===== config.mk =====
export PLATFORM = ihp-sg13g2
export DESIGN_NAME = irq_trigger_gen
export DESIGN_NICKNAME = d
export VERILOG_FILES = /design/src/rtl/irq_trigger_gen.sv
export SDC_FILE = /design/constraint.sdc
export NUM_CORES = 2
export LEC_CHECK = 0
export BUFFER_PORTS_ARGS = -buffer_cell sg13g2_buf_4
export CAP_MARGIN = 20
export CELL_PAD_IN_SITES_DETAIL_PLACEMENT = 1
export CELL_PAD_IN_SITES_GLOBAL_PLACEMENT = 2
export CORE_MARGIN = 24
export CORE_UTILIZATION = 43
export CTS_CLUSTER_SIZE = 8
export DETAILED_ROUTE_END_ITERATION = 8
export PLACE_DENSITY_LB_ADDON = 0.1
export SLEW_MARGIN = 10
export SYNTH_ARGS = -nofsm -noshare
export SYNTH_HDL_FRONTEND = slang
export SYNTH_SLANG_ARGS = --single-unit
export TNS_END_PERCENT = 50

===== constraint.sdc =====
create_clock -name clk -period 3.5 [get_ports clk]
set_clock_uncertainty 0.2 [all_clocks]
set_input_delay 0.875 -clock clk [delete_from_list [all_inputs] [get_ports clk]]
set_output_delay 0.875 -clock clk [all_outputs]
set_load 0.1 [all_outputs]

===== src/rtl/irq_trigger_gen.sv =====
// irq_trigger_gen
//
// Address-triggered interrupt stimulus generator. The generator watches the
// CPU macroscopic PC and compares it against a table of trigger entries. When
// an armed entry matches, the generator drives one of CHANNELS interrupt lines
// high for a programmed number of cycles. It then holds all lines low for one
// cycle before it accepts the next trigger.
//
// Ports
//   clk        rising-edge clock
//   reset      synchronous, active-high reset (clears table, counters, FSM)
//   addr_i     watched PC, registered every edge before matching
//   arm        global match enable, registered alongside addr_i
//   cfg_we     table write strobe; loads one entry and clears its fired flag
//   cfg_idx    entry index to write
//   cfg_valid  valid bit to write
//   cfg_addr   trigger address to write
//   cfg_chan   target line to write (values >= CHANNELS clamp to CHANNELS-1)
//   cfg_len    pulse length to write (0 behaves as 1)
//   rearm      clears all fired flags (only with IRQ_TRIG_REARM_EN)
//   irq_o      registered interrupt lines, one-hot while a pulse is active
//   busy       high while a pulse or its trailing gap is in progress
//   hit_idx    index of the most recently fired entry
//   fire_cnt   triggers since reset, saturating at 16'hFFFF
//
// Build option
//   IRQ_TRIG_REARM_EN  when defined, the rearm input clears every fired flag.
//                      When undefined, rearm is ignored and each entry fires at
//                      most once per load.
//
// FSM
//   state    | meaning
//   S_IDLE   | waiting for an armed, unfired, valid entry to match addr_q
//   S_ASSERT | irq_o[chan_q] high, counting the pulse length down
//   S_GAP    | one cycle with all lines low, then back to S_IDLE

module irq_trigger_gen #(
    parameter int ADDR_W   = 32,
    parameter int DEPTH    = 16,
    parameter int CHANNELS = 6,
    parameter int LEN_W    = 8
) (
    input  logic                        clk,
    input  logic                        reset,
    input  logic [ADDR_W-1:0]           addr_i,
    input  logic                        arm,
    input  logic                        cfg_we,
    input  logic [$clog2(DEPTH)-1:0]    cfg_idx,
    input  logic                        cfg_valid,
    input  logic [ADDR_W-1:0]           cfg_addr,
    input  logic [$clog2(CHANNELS)-1:0] cfg_chan,
    input  logic [LEN_W-1:0]            cfg_len,
    input  logic                        rearm,
    output logic [CHANNELS-1:0]         irq_o,
    output logic                        busy,
    output logic [$clog2(DEPTH)-1:0]    hit_idx,
    output logic [15:0]                 fire_cnt
);

    localparam int IW = $clog2(DEPTH);
    localparam int CW = $clog2(CHANNELS);

    typedef enum logic [1:0] {
        S_IDLE   = 2'd0,
        S_ASSERT = 2'd1,
        S_GAP    = 2'd2
    } state_t;

    state_t state_q, state_d;

    logic [ADDR_W-1:0]   addr_q;
    logic                arm_q;

    logic                tab_valid_q [DEPTH];
    logic                tab_fired_q [DEPTH];
    logic [ADDR_W-1:0]   tab_addr_q  [DEPTH];
    logic [CW-1:0]       tab_chan_q  [DEPTH];
    logic [LEN_W-1:0]    tab_len_q   [DEPTH];

    logic [CW-1:0]       chan_q, chan_d;
    logic [LEN_W-1:0]    cnt_q, cnt_d;
    logic [IW-1:0]       hit_idx_q, hit_idx_d;
    logic [15:0]         fire_cnt_q, fire_cnt_d;
    logic [CHANNELS-1:0] irq_q, irq_d;

    logic                cand_hit;
    logic [IW-1:0]       cand_idx;
    logic                match_go;
    logic [CW-1:0]       cfg_chan_clamped;
    logic                rearm_clr;

`ifdef IRQ_TRIG_REARM_EN
    assign rearm_clr = rearm;
`else
    logic unused_rearm;
    assign rearm_clr    = 1'b0;
    assign unused_rearm = rearm;
`endif

    assign cfg_chan_clamped = (cfg_chan > CW'(CHANNELS - 1)) ? CW'(CHANNELS - 1) : cfg_chan;

    // PC and arm are registered first, so a match seen at edge N becomes a
    // pulse after edge N+1.
    always_ff @(posedge clk) begin
        if (reset) begin
            addr_q <= '0;
            arm_q  <= 1'b0;
        end else begin
            addr_q <= addr_i;
            arm_q  <= arm;
        end
    end

    // Scanning downward lets the lowest matching index overwrite the others.
    always_comb begin
        cand_hit = 1'b0;
        cand_idx = '0;
        for (int i = DEPTH - 1; i >= 0; i--) begin
            if (tab_valid_q[i] && !tab_fired_q[i] && (tab_addr_q[i] == addr_q)) begin
                cand_hit = 1'b1;
                cand_idx = IW'(i);
            end
        end
    end

    assign match_go = (state_q == S_IDLE) && arm_q && cand_hit;

    // A config write beats the fired-set of a same-edge match. The match has
    // already used the old contents, and the rewritten entry comes back armed.
    always_ff @(posedge clk) begin
        if (reset) begin
            for (int i = 0; i < DEPTH; i++) begin
                tab_valid_q[i] <= 1'b0;
                tab_fired_q[i] <= 1'b0;
                tab_addr_q[i]  <= '0;
                tab_chan_q[i]  <= '0;
                tab_len_q[i]   <= '0;
            end
        end else begin
            for (int i = 0; i < DEPTH; i++) begin
                if (cfg_we && (cfg_idx == IW'(i))) begin
                    tab_valid_q[i] <= cfg_valid;
                    tab_fired_q[i] <= 1'b0;
                    tab_addr_q[i]  <= cfg_addr;
                    tab_chan_q[i]  <= cfg_chan_clamped;
                    tab_len_q[i]   <= cfg_len;
                end else if (match_go && (cand_idx == IW'(i))) begin
                    tab_fired_q[i] <= 1'b1;
                end else if (rearm_clr) begin
                    tab_fired_q[i] <= 1'b0;
                end
            end
        end
    end

    always_ff @(posedge clk) begin
        if (reset) begin
            state_q    <= S_IDLE;
            chan_q     <= '0;
            cnt_q      <= '0;
            hit_idx_q  <= '0;
            fire_cnt_q <= '0;
            irq_q      <= '0;
        end else begin
            state_q    <= state_d;
            chan_q     <= chan_d;
            cnt_q      <= cnt_d;
            hit_idx_q  <= hit_idx_d;
            fire_cnt_q <= fire_cnt_d;
            irq_q      <= irq_d;
        end
    end

    always_comb begin
        state_d    = state_q;
        chan_d     = chan_q;
        cnt_d      = cnt_q;
        hit_idx_d  = hit_idx_q;
        fire_cnt_d = fire_cnt_q;
        irq_d      = '0;

        case (state_q)
            S_IDLE: begin
                if (match_go) begin
                    state_d   = S_ASSERT;
                    chan_d    = tab_chan_q[cand_idx];
                    cnt_d     = (tab_len_q[cand_idx] == '0) ? LEN_W'(1) : tab_len_q[cand_idx];
                    hit_idx_d = cand_idx;
                    if (fire_cnt_q != 16'hFFFF) begin
                        fire_cnt_d = fire_cnt_q + 16'd1;
                    end
                end
            end
            S_ASSERT: begin
                if (cnt_q <= LEN_W'(1)) begin
                    state_d = S_GAP;
                end else begin
                    cnt_d = cnt_q - LEN_W'(1);
                end
            end
            S_GAP: begin
                state_d = S_IDLE;
            end
            default: begin
                state_d = S_IDLE;
            end
        endcase

        // Lines are registered from the next state, so irq_o is high exactly
        // during the S_ASSERT cycles.
        if (state_d == S_ASSERT) begin
            irq_d = CHANNELS'(1) << chan_d;
        end
    end

    assign irq_o    = irq_q;
    assign busy     = (state_q != S_IDLE);
    assign hit_idx  = hit_idx_q;
    assign fire_cnt = fire_cnt_q;

endmodule


# Word-level counts from Yosys, hierarchy flattened
# Memories as Yosys holds them, arrays and structs flattened.
# Cells that the tools add are included.
[word_totals] regBits=72 ram_bits=720 input_bits=85 out_inout_bits=27 elab_cells=510 mem_count=5
[classes] n_addsub=2 order_cmp=2 eq_ne=51 shift=1 mux=252 bitwise=97 n_reduce_logical=92
[mem_list] name="tab_addr_q" depth=16 width=32 rd=16 rd_ports_with_merged_regs=0 write_ports=16 line_no="76" rtl="logic [ADDR_W-1:0] tab_addr_q [DEPTH];"
[mem_list] name="tab_len_q" depth=16 width=8 rd=1 rd_ports_with_merged_regs=0 write_ports=16 line_no="78" rtl="logic [LEN_W-1:0] tab_len_q [DEPTH];"
[mem_list] name="tab_chan_q" depth=16 width=3 rd=1 rd_ports_with_merged_regs=0 write_ports=16 line_no="77" rtl="logic [CW-1:0] tab_chan_q [DEPTH];"
[mem_list] name="tab_fired_q" depth=16 width=1 rd=16 rd_ports_with_merged_regs=0 write_ports=16 line_no="75" rtl="logic tab_fired_q [DEPTH];"
[mem_list] name="tab_valid_q" depth=16 width=1 rd=16 rd_ports_with_merged_regs=0 write_ports=16 line_no="74" rtl="logic tab_valid_q [DEPTH];"
[ops] operator="$eq A32 B32 Y1" count=16
[ops] operator="$mux W32" count=16
[ops] operator="$mux W1" count=178
[ops] operator="$mux W8" count=19
[ops] operator="$or A1 B1 Y1" count=96
[ops] operator="$logic_and A1 B1 Y1" count=66
[ops] operator="$eq A4 B4 Y1 const B" count=16
[ops] operator="$mux W4" count=16
[ops] operator="$mux W3" count=19
[ops] operator="$eq A4 B3 Y1 const B" count=8
[ops] operator="$add A16 B1 Y16 const B" count=1
[ops] operator="$eq A4 B2 Y1 const B" count=4
[ops] operator="$logic_not A1 Y1" count=16
[ops] operator="$ne A16 B16 Y1 const B" count=1
[ops] operator="$pmux W8 S2" count=1
[ops] operator="$eq A4 B1 Y1 const B" count=2
[ops] operator="$le A8 B1 Y1 const B" count=1
[ops] operator="$logic_not A4 Y1" count=2
[ops] operator="$logic_not A8 Y1" count=1
[ops] operator="$sub A8 B1 Y8 const B" count=1
[ops] operator="$reduce_and A3 Y1" count=2
[ops] operator="$shl A1 B3 Y6 const A" count=1
[ops] operator="$eq A2 B1 Y1 const B" count=2
[ops] operator="$mux W2" count=2
[ops] operator="other kinds (8)" count=10

# Longest topological paths before layout
# An unclocked memory read counts as a cell.
[logic_depth] depth_word=27 ltp_mapped=20 mapped_depth_nobuf=13

# Least setup slack after synthesis
# Ideal clock, no wire load.
[synth_path] kind="register -> register" from="register addr_q[9]" to="register cnt_q[0]" setup_time_ns=0.129 t_arrival_ns=2.222 required_ns=3.171 path_slack_ns=0.949 path_stages_with_launch=18 synth_period_minus_slack_ns=2.551 cell_sequence="dfrbpq_1 -> buf_16 -> xnor2_1 -> nand4_1 -> or4_1 -> or4_1 -> buf_1 -> and2_1 -> a21o_1 -> o21ai_1 -> buf_4 -> buf_8 -> mux2_1 -> mux2_1 -> a21o_1 -> nor4_2 -> nand4_1 -> o21ai_1"
[synth_between] elab_chain_len=23 word_cells_on_any_way=72 classes_between="17 x eq/ne; 35 x mux; 19 x reduce/logical; 1 x memory"
[synth_rtl] item="start, declared" line_no="71" rtl="logic [ADDR_W-1:0] addr_q;"
[synth_rtl] item="start signal, assigned" line_no="109" rtl="addr_q <= addr_i;"
[synth_rtl] item="$eq A32 B32 Y1" line_no="119" rtl="if (tab_valid_q[i] && !tab_fired_q[i] && (tab_addr_q[i] == addr_q)) begin"
[synth_rtl] item="$logic_and A1 B1 Y1" line_no="119"
[synth_rtl] item="$mux W4 (16 in series)" line_no="119"
[synth_rtl] item="$mem_v2 Z16 W8"
[synth_rtl] item="$logic_not A8 Y1" line_no="187" rtl="cnt_d = (tab_len_q[cand_idx] == '0) ? LEN_W'(1) : tab_len_q[cand_idx];"
[synth_rtl] item="$mux W8" line_no="187"
[synth_rtl] item="$mux W8" line_no="184" rtl="if (match_go) begin"
[synth_rtl] item="$pmux W8 S2" line_no="182" rtl="case (state_q)"
[synth_rtl] item="end signal, assigned" line_no="167" rtl="cnt_q <= cnt_d;"
[synth_rtl] item="end, declared" line_no="81" rtl="logic [LEN_W-1:0] cnt_q, cnt_d;"
# Parallel ways exist; a longest one is shown, timed or not. The select of a mux whose other input is x is not followed.
# A chain may end at the register's enable or synchronous reset.

# Worst setup path after layout
[layout_path] from="register addr_q[12]" to="register cnt_q[0]"
# The elaborated chain is that of the path after synthesis.

==> impl_metrics.yaml <==
logic_synthesis:
  synth_top_area_share_pct: 48.4
  syn_inst: 5014
  yosysTopAreaCell: "dfrbpq_1"
  yosysWarnings: 1
  ys_ff_latch: 792
  synth_area_um2: 80100
  synth.avg_cell_area_um2: 16.0
  synth_area_leaders: "dfrbpq_1, nand2_1, a21oi_1"
  synthDistinctLibCells: 37
  yosysSeqAreaShare_pct: 48.4
routing:
  drtPass1Iterations: 5
  wl_per_cell_um: 38.8
  drc: 0
  top_layer_used: "Metal5"
  wl_metal2_um: 120000
  route.vias.total: 38900
  route.final.wire_length_um: 250000
  final_antenna_net_count: 0
  wl_metal3_um: 120000
  wl_metal4_um: 9860
  via_per_inst: 6.04
  drtIter0Drc: 2144
grt:
  antenna_found_initial: 3
  grt_overflow_total: 0
  grt_max_degree: 17
  grt_pass1_vias: 40200
  grt_pass1_wl_um: 349000
  grt_usage_pct: 13.9
power_and_ir_drop:
  power_leakage_uw: 5.37
  switching_share_pct: 18.0
  power.share.combinational_pct: 6.9
  internal-power_uw: 18300
  peakVddDrop_mv: 15.6
  p_clk_share_pct: 37.1
  p_seq_share_pct: 55.9
  p_per_area_nw_per_um2: 231
  switchingPower_uw: 4020
cts:
  clock_sinks: 792
  clockBufferDepth: 3
  root_buffer: "buf_16"
  cts_max_level: 4
  clk_pin_slew_ns: 0.03
  numCtsBuffers: 116
  worstSkewPairLatency_ns: 0.38
  cts_tree: "done"
floorplanning:
  die_h_um: 480
  coreArea_um2: 184000
  rows: 113
  initial_core_util_pct: 43.5
  nWellTaps: 0
  io_pins: 112
  die_area_um2: 230000
  fp.dieW_um: 480
critical_path:
  cp.buffers_inverters: 6
  critPathMaxFanout: 8
  critPathTopFamily: "simple AND/OR/NAND/NOR gates"
  crit_type: "register to register"
  crit_chain: "buf_4, xnor2_1, nand4_1, nor2_2, nand4_1, buf_4, a21o_2, a221oi_1, o21ai_1, buf_8, buf_8, buf_16, buf_2, mux2_1, nand2_1, nand3_1, nor4_2, nand4_1, o21ai_1"
  worstPathArrival_ns: 3.53
  worstPathRequired_ns: 3.54
  cp_common_cell: "nand4_1"
  cp-end-kind: "register"
  critPathLaunchType: "register"
  slowest_stage: "a221oi_1"
  cp_slowest_stage_delay_ns: 0.35
timing:
  worstMarginPinSlew_ns: 0.608
  fmax_ghz: 0.287
  setup_viol: 0
  drv_fanout: 1
  max-slew-margin-rel_pct: 75.8
  finalMaxSlewViolations: 0
  fin_crit_ns: 3.49
  hold_slack_ns: 0.0903
  hold_viol_final: 0
  timing.final.crit_share_pct: 99.7
  rsz0062_at_grt: "yes"
cells_and_area:
  fill_cells: 12500
  n_antenna_cell: 0
  final_nets: 6525
  syn_to_final_growth_pct: 20.7
  finalCoreUtilization_pct: 52.5
  drive_gt1_share_pct: 8.12
status:
  status: "finished, violations left"
  violations: "fanout limit"
placement:
  gp_congestion: 0.513
  port_buffers: 110
  hpwl_um: 199000
min_path:
  hp-class: "register to register"
run:
  drv_cap: 0
==> power by group through the flow <==
| stage | clock network (uW) | registers, uW | logic [uW] |
|---|---|---|---|
| after floorplan | 0 | 12600 | 871 |
| after global placement | 0 | 12600 | 1450 |
| after detailed placement | 0 | 12600 | 1460 |
| after CTS | 8280 | 12500 | 1480 |
| after global routing | 8620 | 12500 | 1680 |
| final | 8280 | 12500 | 1550 |
==> metrics by stage <==
step                      setup WS [ns]  instance area, um^2  total power [uW]  std cells  TNS (ns)
after floorplan                   0.949                85900             13400       5805         0
after global routing             -0.146                96700             22800       6451    -0.810
after CTS                       0.00536                95900             22200       6407         0
final                            0.0117                96700             22300       6451         0
after detailed placement         -0.210                89800             14000       6262     -1.93
after global placement           -0.136                89800             14000       6262     -1.22
==> placed cells by master (no fill, tap or decap), drive strengths merged, types with 34 or more instances in the layout <==
cell | netlist | routed
nand2b | 76 | 76
nand2 | 1437 | 1437
nor2 | 122 | 122
nand3 | 65 | 65
nor3 | 67 | 67
tiehi | 1 | 792
mux2 | 87 | 87
nand3b | 34 | 34
a21oi | 716 | 716
nor2b | 139 | 139
o21ai | 47 | 47
xnor2 | 299 | 299
xor2 | 197 | 197
nor4 | 141 | 141
dfrbpq | 792 | 792
buf | 485 | 1131
nand4 | 148 | 148
==> Yosys cell counts <==
cell type  instances
buf_4             13
nor3_1            64
a221oi_1          13
or2_1             21
nor4_1           123
nand3b_1          34
a21o_1             8
nand2_1         1435
mux4_1             9
and4_1            16
and2_1            24
mux2_1            87
nand2b_1          76
and3_1             5
xor2_1           197
nand3_1           65
or3_1              6
or4_1             13
buf_16            25
nor3_2             3
o21ai_1           47
nor2b_1          136
nor2b_2            3
inv_1             28
a22oi_1           13
buf_8             50
and3_2             5
nor2_1           122
dfrbpq_1         792
nor4_2            18
buf_1            389
a21oi_1          716
tiehi              1
nand4_1          148
xnor2_1          299
nand2_2            2
buf_2              8
==> tightest hold or removal path, stage by stage (launching register included) <==
cell and delay [ns]:
dfrbpq_1 0.18, a21oi_1 0.05, nor3_1 0.03
==> what timing repair did <==
item | in CTS | in global routing
hold endpoints to repair | 0 | 0
pin swaps | 21 | 69
hold buffers | 0 | 0
setup buffers | 18 | 44
resized for setup | 29 | 76
endpoints found under the setup margin | 16 | 17
==> sequential cells by signal, indices dropped and copies added (netlist names), 4 cells and up <==
| signal | count |
|---|---|
| tab_addr_q | 512 |
| hit_idx | 4 |
| fire_cnt | 16 |
| cnt_q | 8 |
| tab_valid_q | 16 |
| tab_chan_q | 48 |
| addr_q | 32 |
| tab_len_q | 128 |
| tab_fired_q | 16 |
| irq_o | 6 |
==> per-layer routing <==
metal   global-route usage, %  vias up
Metal2                   31.3    18600
Metal5                      0        -
Metal3                   24.2      973
Metal1                      -    19400
Metal4                  0.551       10
==> cell families (layout without fill, tap and decap cells) <==
kind of cell	Yosys count	count (layout)	share of synthesized area [%]
simple gates	2319	2319	24.1
mux	96	96	2.40
flops	792	792	48.4
buf+inv	513	1159	6.93
other cells	1	792	0.00906
xor+xnor	496	496	8.98
compound gates	797	797	9.18
==> worst paths after layout <==
check                                                      from                         endpoint  cells past startpoint  slack, ns
worst max register to register            addr_q[12]$_SDFF_PP0_            cnt_q[0]$_SDFFE_PP0P_                     19       0.01
worst min register to register  tab_fired_q[0][5]$_SDFFCE_PN0P_  tab_fired_q[0][5]$_SDFFCE_PN0P_                      2       0.09
worst max-delay path                      addr_q[12]$_SDFF_PP0_            cnt_q[0]$_SDFFE_PP0P_                     19       0.01
worst min-delay path            tab_fired_q[0][5]$_SDFFCE_PN0P_  tab_fired_q[0][5]$_SDFFCE_PN0P_                      2       0.09
==> final cells by class <==
class | instances | area (um^2) | area share [%]
repair buffers | 1002 | 10100 | 10.4
flip-flops and latches | 792 | 38800 | 40.1
multi-input cells | 3708 | 36000 | 37.3
tie cells | 792 | 5750 | 5.94
clock buffers | 129 | 5850 | 6.05
inverters | 28 | 152 | 0.158
(Power assumes the default switching activity.)
